<file path="config.mk">
export PLATFORM = asap7
export DESIGN_NAME = tlb_array
export DESIGN_NICKNAME = d
export VERILOG_FILES = /design/src/rtl/tlb_array.sv
export SDC_FILE = /design/constraint.sdc
export NUM_CORES = 2
export LEC_CHECK = 0
export ABC_AREA = 1
export BUFFER_PORTS_ARGS = -buffer_cell BUFx2_ASAP7_75t_R
export CAP_MARGIN = 20
export CELL_PAD_IN_SITES_DETAIL_PLACEMENT = 1
export CELL_PAD_IN_SITES_GLOBAL_PLACEMENT = 1
export CORE_MARGIN = 1
export CORE_UTILIZATION = 40
export CORNER = BC
export DETAILED_ROUTE_END_ITERATION = 10
export PLACE_DENSITY = 0.66
export SLEW_MARGIN = 20
export SYNTH_ARGS = -nofsm -noshare
export SYNTH_HDL_FRONTEND = slang
export SYNTH_SLANG_ARGS = --single-unit
</file>
<file path="constraint.sdc">
# times in ps, capacitances in fF
create_clock -name clk -period 3850 [get_ports clk]
set_input_delay 577.5 -clock clk [delete_from_list [all_inputs] [get_ports clk]]
set_output_delay 577.5 -clock clk [all_outputs]
set_load 0.5 [all_outputs]
</file>
<file path="src/rtl/tlb_array.sv">
`default_nettype none
// ============================================================================
// Module      : tlb_array
// Description : TLB entry storage with one write port, a combinational read
//               port and two registered associative search ports (fetch/data).
//               Optional macro TLB_WRITE_FORWARD_EN forwards same-cycle write
//               data into searches.
// Revision    : 1.0 - initial release
// ============================================================================
module tlb_array #(
    parameter int TLBNUM       = 16,
    parameter int TLBNUM_WIDTH = $clog2(TLBNUM)
) (
    input  logic                    clk,
    input  logic                    reset,
    input  logic                    we,
    input  logic [TLBNUM_WIDTH-1:0] w_index,
    input  logic [18:0]             w_vpn2,
    input  logic [7:0]              w_asid,
    input  logic                    w_g,
    input  logic [19:0]             w_pfn0,
    input  logic [2:0]              w_c0,
    input  logic                    w_d0,
    input  logic                    w_v0,
    input  logic [19:0]             w_pfn1,
    input  logic [2:0]              w_c1,
    input  logic                    w_d1,
    input  logic                    w_v1,
    input  logic [TLBNUM_WIDTH-1:0] r_index,
    output logic [18:0]             r_vpn2,
    output logic [7:0]              r_asid,
    output logic                    r_g,
    output logic [19:0]             r_pfn0,
    output logic [2:0]              r_c0,
    output logic                    r_d0,
    output logic                    r_v0,
    output logic [19:0]             r_pfn1,
    output logic [2:0]              r_c1,
    output logic                    r_d1,
    output logic                    r_v1,
    input  logic                    s0_req,
    input  logic [18:0]             s0_vpn2,
    input  logic                    s0_odd_page,
    input  logic [7:0]              s0_asid,
    output logic                    s0_done,
    output logic                    s0_found,
    output logic [TLBNUM_WIDTH-1:0] s0_index,
    output logic [19:0]             s0_pfn,
    output logic [2:0]              s0_c,
    output logic                    s0_d,
    output logic                    s0_v,
    output logic                    s0_multi,
    input  logic                    s1_req,
    input  logic [18:0]             s1_vpn2,
    input  logic                    s1_odd_page,
    input  logic [7:0]              s1_asid,
    output logic                    s1_done,
    output logic                    s1_found,
    output logic [TLBNUM_WIDTH-1:0] s1_index,
    output logic [19:0]             s1_pfn,
    output logic [2:0]              s1_c,
    output logic                    s1_d,
    output logic                    s1_v,
    output logic                    s1_multi,
    output logic [TLBNUM_WIDTH:0]   s1_probe
);

    typedef struct packed {
        logic [18:0] vpn2;
        logic [7:0]  asid;
        logic        g;
        logic [19:0] pfn0;
        logic [2:0]  c0;
        logic        d0;
        logic        v0;
        logic [19:0] pfn1;
        logic [2:0]  c1;
        logic        d1;
        logic        v1;
    } entry_t;

    typedef struct packed {
        logic [18:0] vpn2;
        logic        odd_page;
        logic [7:0]  asid;
    } key_t;

    typedef struct packed {
        logic                    found;
        logic [TLBNUM_WIDTH-1:0] index;
        logic [19:0]             pfn;
        logic [2:0]              c;
        logic                    d;
        logic                    v;
        logic                    multi;
    } result_t;

    localparam int c_NUM_PORTS = 2;

    entry_t                   r_tlb  [TLBNUM];
    entry_t                   w_view [TLBNUM];
    entry_t                   w_wr_entry;
    entry_t                   w_rd_entry;
    key_t                     w_key  [c_NUM_PORTS];
    logic [c_NUM_PORTS-1:0]   w_req;
    result_t                  w_res  [c_NUM_PORTS];
    logic [c_NUM_PORTS-1:0]   r_done;
    result_t                  r_res  [c_NUM_PORTS];
    logic [TLBNUM_WIDTH:0]    r_probe;

    assign w_wr_entry = '{vpn2: w_vpn2, asid: w_asid, g: w_g,
                          pfn0: w_pfn0, c0: w_c0, d0: w_d0, v0: w_v0,
                          pfn1: w_pfn1, c1: w_c1, d1: w_d1, v1: w_v1};

    assign w_key[0] = '{vpn2: s0_vpn2, odd_page: s0_odd_page, asid: s0_asid};
    assign w_key[1] = '{vpn2: s1_vpn2, odd_page: s1_odd_page, asid: s1_asid};
    assign w_req    = {s1_req, s0_req};

    always_ff @(posedge clk or posedge reset) begin
        if (reset) begin
            for (int i = 0; i < TLBNUM; i++) begin
                r_tlb[i] <= '0;
            end
        end else if (we) begin
            r_tlb[w_index] <= w_wr_entry;
        end
    end

    assign w_rd_entry = r_tlb[r_index];
    assign r_vpn2 = w_rd_entry.vpn2;
    assign r_asid = w_rd_entry.asid;
    assign r_g    = w_rd_entry.g;
    assign r_pfn0 = w_rd_entry.pfn0;
    assign r_c0   = w_rd_entry.c0;
    assign r_d0   = w_rd_entry.d0;
    assign r_v0   = w_rd_entry.v0;
    assign r_pfn1 = w_rd_entry.pfn1;
    assign r_c1   = w_rd_entry.c1;
    assign r_d1   = w_rd_entry.d1;
    assign r_v1   = w_rd_entry.v1;

    // The view searched this cycle: stored contents, optionally overlaid with the pending write.
    for (genvar i = 0; i < TLBNUM; i++) begin : g_entry
`ifdef TLB_WRITE_FORWARD_EN
        assign w_view[i] = (we && (w_index == TLBNUM_WIDTH'(i))) ? w_wr_entry : r_tlb[i];
`else
        assign w_view[i] = r_tlb[i];
`endif
    end

    for (genvar p = 0; p < c_NUM_PORTS; p++) begin : g_port
        result_t w_lookup;
        entry_t  w_sel;

        always_comb begin
            w_lookup = '0;
            w_sel    = '0;
            for (int i = 0; i < TLBNUM; i++) begin
                if ((w_view[i].vpn2 == w_key[p].vpn2) &&
                    (w_view[i].g || (w_view[i].asid == w_key[p].asid))) begin
                    if (w_lookup.found) begin
                        w_lookup.multi = 1'b1;
                    end else begin
                        w_lookup.found = 1'b1;
                        w_lookup.index = TLBNUM_WIDTH'(i);
                    end
                end
            end
            if (w_lookup.found) begin
                w_sel = w_view[w_lookup.index];
                if (w_key[p].odd_page) begin
                    {w_lookup.pfn, w_lookup.c, w_lookup.d, w_lookup.v} =
                        {w_sel.pfn1, w_sel.c1, w_sel.d1, w_sel.v1};
                end else begin
                    {w_lookup.pfn, w_lookup.c, w_lookup.d, w_lookup.v} =
                        {w_sel.pfn0, w_sel.c0, w_sel.d0, w_sel.v0};
                end
            end
        end

        assign w_res[p] = w_lookup;
    end

    // Results update only on an accepted request and otherwise hold.
    always_ff @(posedge clk or posedge reset) begin
        if (reset) begin
            r_done  <= '0;
            r_probe <= '0;
            for (int n = 0; n < c_NUM_PORTS; n++) begin
                r_res[n] <= '0;
            end
        end else begin
            r_done <= w_req;
            for (int n = 0; n < c_NUM_PORTS; n++) begin
                if (w_req[n]) begin
                    r_res[n] <= w_res[n];
                end
            end
            if (w_req[1]) begin
                r_probe <= {~w_res[1].found, w_res[1].index};
            end
        end
    end

    assign s0_done  = r_done[0];
    assign s0_found = r_res[0].found;
    assign s0_index = r_res[0].index;
    assign s0_pfn   = r_res[0].pfn;
    assign s0_c     = r_res[0].c;
    assign s0_d     = r_res[0].d;
    assign s0_v     = r_res[0].v;
    assign s0_multi = r_res[0].multi;

    assign s1_done  = r_done[1];
    assign s1_found = r_res[1].found;
    assign s1_index = r_res[1].index;
    assign s1_pfn   = r_res[1].pfn;
    assign s1_c     = r_res[1].c;
    assign s1_d     = r_res[1].d;
    assign s1_v     = r_res[1].v;
    assign s1_multi = r_res[1].multi;
    assign s1_probe = r_probe;

endmodule
`default_nettype wire

</file>
## After elaboration in Yosys (flattened, before gate mapping)

Cells that the tools add are included.

| storage, ports and cells | value |
|---|---|
| word-level logic and storage cells | 469 |
| flip-flop bits (word level) | 1317 |

| operators by class | value |
|---|---|
| bitwise gates (word level) | 5 |
| reduce and logical (&&, ||, !) cells | 65 |
| eq/ne operators | 64 |
| magnitude comparators | 5 |
| mux-type cells | 138 |

Operators by type and width:

| cell | count |
|---|---|
| 1248-bit bitwise mux | 1 |
| 78-bit binary-select mux with 4-bit select | 3 |
| 19-bit equality test | 32 |
| 78-bit demux with 4-bit select | 1 |
| 8-bit equality test | 32 |
| 78-bit two-way mux | 3 |
| 50-bit two-way mux | 4 |
| 5-bit two-way mux | 32 |
| 4-bit two-way mux | 30 |
| 25-bit two-way mux | 4 |
| 1-bit two-way mux | 60 |
| 1-bit logical AND | 33 |
| 1-bit logical OR | 32 |
| 5-bit >= comparator, second input constant | 4 |
| 4-bit inverter with 5-bit output | 4 |
| 5-bit by 1-bit < comparator with 1-bit output, second input constant | 1 |
| 1-bit inverter | 1 |

## Longest topological paths before layout

| logic depth | value |
|---|---|
| depth in word-level cells | 40 |
| mapped depth | 25 |
| gate-level depth less buffers | 21 |

## Worst setup path after synthesis

Ideal clock, no wire load.

| timing path | value |
|---|---|
| kind | input to output |
| from | in r_index[0] |
| to | out r_g |
| slack | 2527.6 ps |
| stages on the path | 8 |
| buffers on the path | 4 |
| required time | 3272.5 ps |
| arrival | 744.9 ps |
| path through | BUFx2 -> INVx1 -> BUFx2 -> BUFx2 -> BUFx2 -> NAND2x1 -> AO221x1 -> AO32x1 |

| on the way | value |
|---|---|
| longest elaborated chain between the ends | 4 |

RTL lines:

| what | RTL line | RTL |
|---|---|---|
| start: declaration | 29 | `input logic [TLBNUM_WIDTH-1:0] r_index,` |
| 4-bit inverter with 5-bit output (not written as such) | 129 | `assign w_rd_entry = r_tlb[r_index];` |
| 78-bit binary-select mux with 4-bit select | 129 |  |
| 78-bit two-way mux (not written as such) (2 in series) | 129 |  |
| end: declaration | 32 | `output logic r_g,` |

Every way passes these cells. The select of a mux whose other input is x is not followed.

## Worst setup path after layout

| timing path | value |
|---|---|
| from | in r_index[0] |
| to | out r_pfn1[2] |

| on the way | value |
|---|---|
| longest elaborated chain between the ends | 4 |

RTL lines:

| what | RTL line | RTL |
|---|---|---|
| 4-bit inverter with 5-bit output (not written as such) | 129 |  |
| 78-bit binary-select mux with 4-bit select | 129 |  |
| 78-bit two-way mux (not written as such) (2 in series) | 129 |  |
| end: declaration | 37 | `output logic [19:0] r_pfn1,` |

Every way passes these cells. The select of a mux whose other input is x is not followed.

==> metrics.yaml <==
cpMaxStageDelayCell: "BUFx3"
cts_tree: "built"
power.density_nw_per_um2: 1200
groute.usage.overall: 0.169
drt-vias-per-instance: 9.23
avgSynthCellArea_um2: 0.125
grt_pass1_vias: 112000
core_area_um2: 4140
async_flop_share: 1.00
netlist_area_um2: 1660
arrival_ps: 1045
cp_max_fo: 69
die_w_um: 66.5
regToRegStartpoint: "r_tlb[774]$_DFFE_PP0P_"
ff_latch_area_um2: 498
setup_viol: 0
final_util: 0.421
grt_pass1_wl_um: 86500
n_fill_cell: 26600
cts_buffer_depth: 4
min_path_type: "flip-flop to flip-flop"
crit_family: "buffers and inverters"
skew_ps: 11.7
period_needed_ps: 1623
routedLengthm2_um: 23000
antenna_cells: 0
drc: 0
hpwl_um: 42000
firstDrtPassIters: 6
holdBufCountCts: 0
cts_setup_buffers: 0
routed_wl_um: 65000
overflow: 0
root_buffer: "BUFx16f"
wl_m4_um: 10100
fin_crit_sh: 0.422
io_pins: 294
reg2reg_slack_ps: 3034
slew_viol_final: 89
clk_latency_ps: 103
fp-row-count: 238
min_to: "s0_multi$_DFFE_PP0P_"
syn-instance-count: 13300
hold_depth: 1
slew_headroom: -0.515
wl_m3_um: 30500
io_buffers: 293
seq_area_frac_synth: 0.299
start_util: 0.402
dp_slack_ps: 2295
tns_ps: 0
rsz0062_at_grt: "false"
path_clk_slew_ps: 12
cts_sinks: 1313
synth_common_cells: "AO21x1 (2138), NAND2x1 (1814), NOR2x1 (1580), DFFASRHQNx1 (1313), OA21x2 (1068)"
ctsHtreeMaxLevel: 3
min-delay-start: "s0_multi$_DFFE_PP0P_"
synth_top_cell_by_area: "DFFASRHQNx1"
cp_slowest_stage_delay_ps: 52
synth.area.top_cells: "DFFASRHQNx1 (30%), AO21x1 (11%), NAND2x1 (9.5%)"
status: "finished, violations left"
ys_ff_latch: 1313
worst_ep_required_time_ps: 3273
maxCapViolations: 0
routabilityCongestion: 0.647
routed.top_layer: "M6"
r2r_cells: 23
leakagePower_nw: 971
ys_warn_count: 1
worstPathBufferInverterCount: 6
wl_per_cell_um: 4.38
worstSetupPathType: "input port to output pin"
hold_viol: 0
max_freq_ghz: 0.616
antenna_left: 0
ir_drop_mv: 0.655
yosysTopAreaCellShare: 0.299
drive_above_1_share: 0.200
drt-initial-drc-count: 3156
worst-slew-pin-transition_ps: 485
finalNetCount: 14200
die-area_um2: 4420
cts_resized: 0
r2r_end: "s1_pfn[11]$_DFFE_PP0P_"
critPathCaptureType: "output pin"
multi_input_area_um2: 1030
synth_ff_type: "DFFASRHQNx1"
cts-buffers-inserted: 87
violations: "slew limit"
synth.most_common_cell: "AO21x1"
worst_slack_ps: 2227
crit_chain: "BUFx8, BUFx6f, BUFx16f, BUFx16f, BUFx3, AO21x1, AO21x1, AND2x2, AO21x1, OAI22x1, BUFx2"
worstSetupStartpointType: "input port"
cpMostUsedCell: "AO21x1"
syn_to_final_growth_pct: 4.69
grt_max_degree: 126
vias: 137000
die_h_um: 66.5
synth_cell_types: 48
==> power breakdown <==
part           switching (mW)  internal, mW  total (mW)  leakage [nW]
logic                   0.367         0.402       0.770           768
registers               0.179         0.585       0.764           156
clock network           0.221         0.344       0.565          47.0
total                   0.766          1.33        2.10           971
==> worst max path at each step <==
stage | start | to | cells past startpoint
after floorplan | reset | r_done[0]$_DFF_PP0_ | 1
after global placement | r_index[0] | r_vpn2[7] | 10
after detailed placement | r_index[0] | r_vpn2[1] | 10
after CTS | r_index[0] | r_vpn2[7] | 10
after global routing | r_index[0] | r_pfn1[2] | 11
final | r_index[0] | r_pfn1[2] | 11
==> flip-flops by register name, indices dropped and copies added, names as in the netlist, 2 cells and up <==
name and count:
r_tlb 1248, s0_index 4, s1_c 3, s0_c 3, s1_pfn 20, s1_index 3
r_done 2, s1_probe 2, s0_pfn 20
==> stage by stage <==
step	instance area (um^2)	power, mW	instances	hold WS, ps
2_1_floorplan	1720	1.46	14600	37.4
3_3_place_gp	1690	1.52	14700	39.8
3_5_place_dp	1690	1.52	14700	40.0
4_1_cts	1740	2.08	14800	40.5
5_1_grt	1740	2.14	14800	41.0
6_report	1740	2.10	14800	40.8
==> cells in the final DEF, fill, tap and decap left out, drive strengths merged, types with 161 or more instances in the layout <==
| master | netlist | final |
|---|---|---|
| AND2 | 161 | 161 |
| AND3 | 234 | 234 |
| AO21 | 2139 | 2139 |
| AOI21 | 528 | 528 |
| BUF | 1136 | 621 |
| DFFASRHQN | 1313 | 1313 |
| INV | 927 | 956 |
| NAND2 | 1825 | 1825 |
| NOR2 | 1594 | 1594 |
| OA21 | 1068 | 1068 |
| OAI21 | 699 | 699 |
| TIEHI | 1 | 1313 |
| XNOR2 | 316 | 316 |
| XOR2 | 560 | 560 |
==> metal layers <==
metal  up-vias  global-route usage
M1       44100                   -
M2       80900               0.392
M3       11000               0.335
M4         852              0.0796
M5          41              0.0215
M6           0             0.00246
M7           -                   0
==> logic make-up after synthesis <==
kind of cell / share of synthesized area
buffers and inverters: 0.0822
AO/OA/AOI/OAI: 0.295
other: 0.0000263
adder cells (fa/ha/maj): 0.0000788
AND/OR/NAND/NOR: 0.239
XOR/XNOR: 0.0847
flip-flops: 0.299
==> cell type report <==
type	instances	area share
Multi-Input combinational cell	9914	0.592
Inverter	927	0.0236
Tie cell	1313	0.0330
Tap cell	716	0.0120
Clock buffer	118	0.0250
Timing Repair Buffer	503	0.0270
Clock inverter	33	0.00220
Sequential cell	1313	0.286
(Power assumes the default switching activity.)
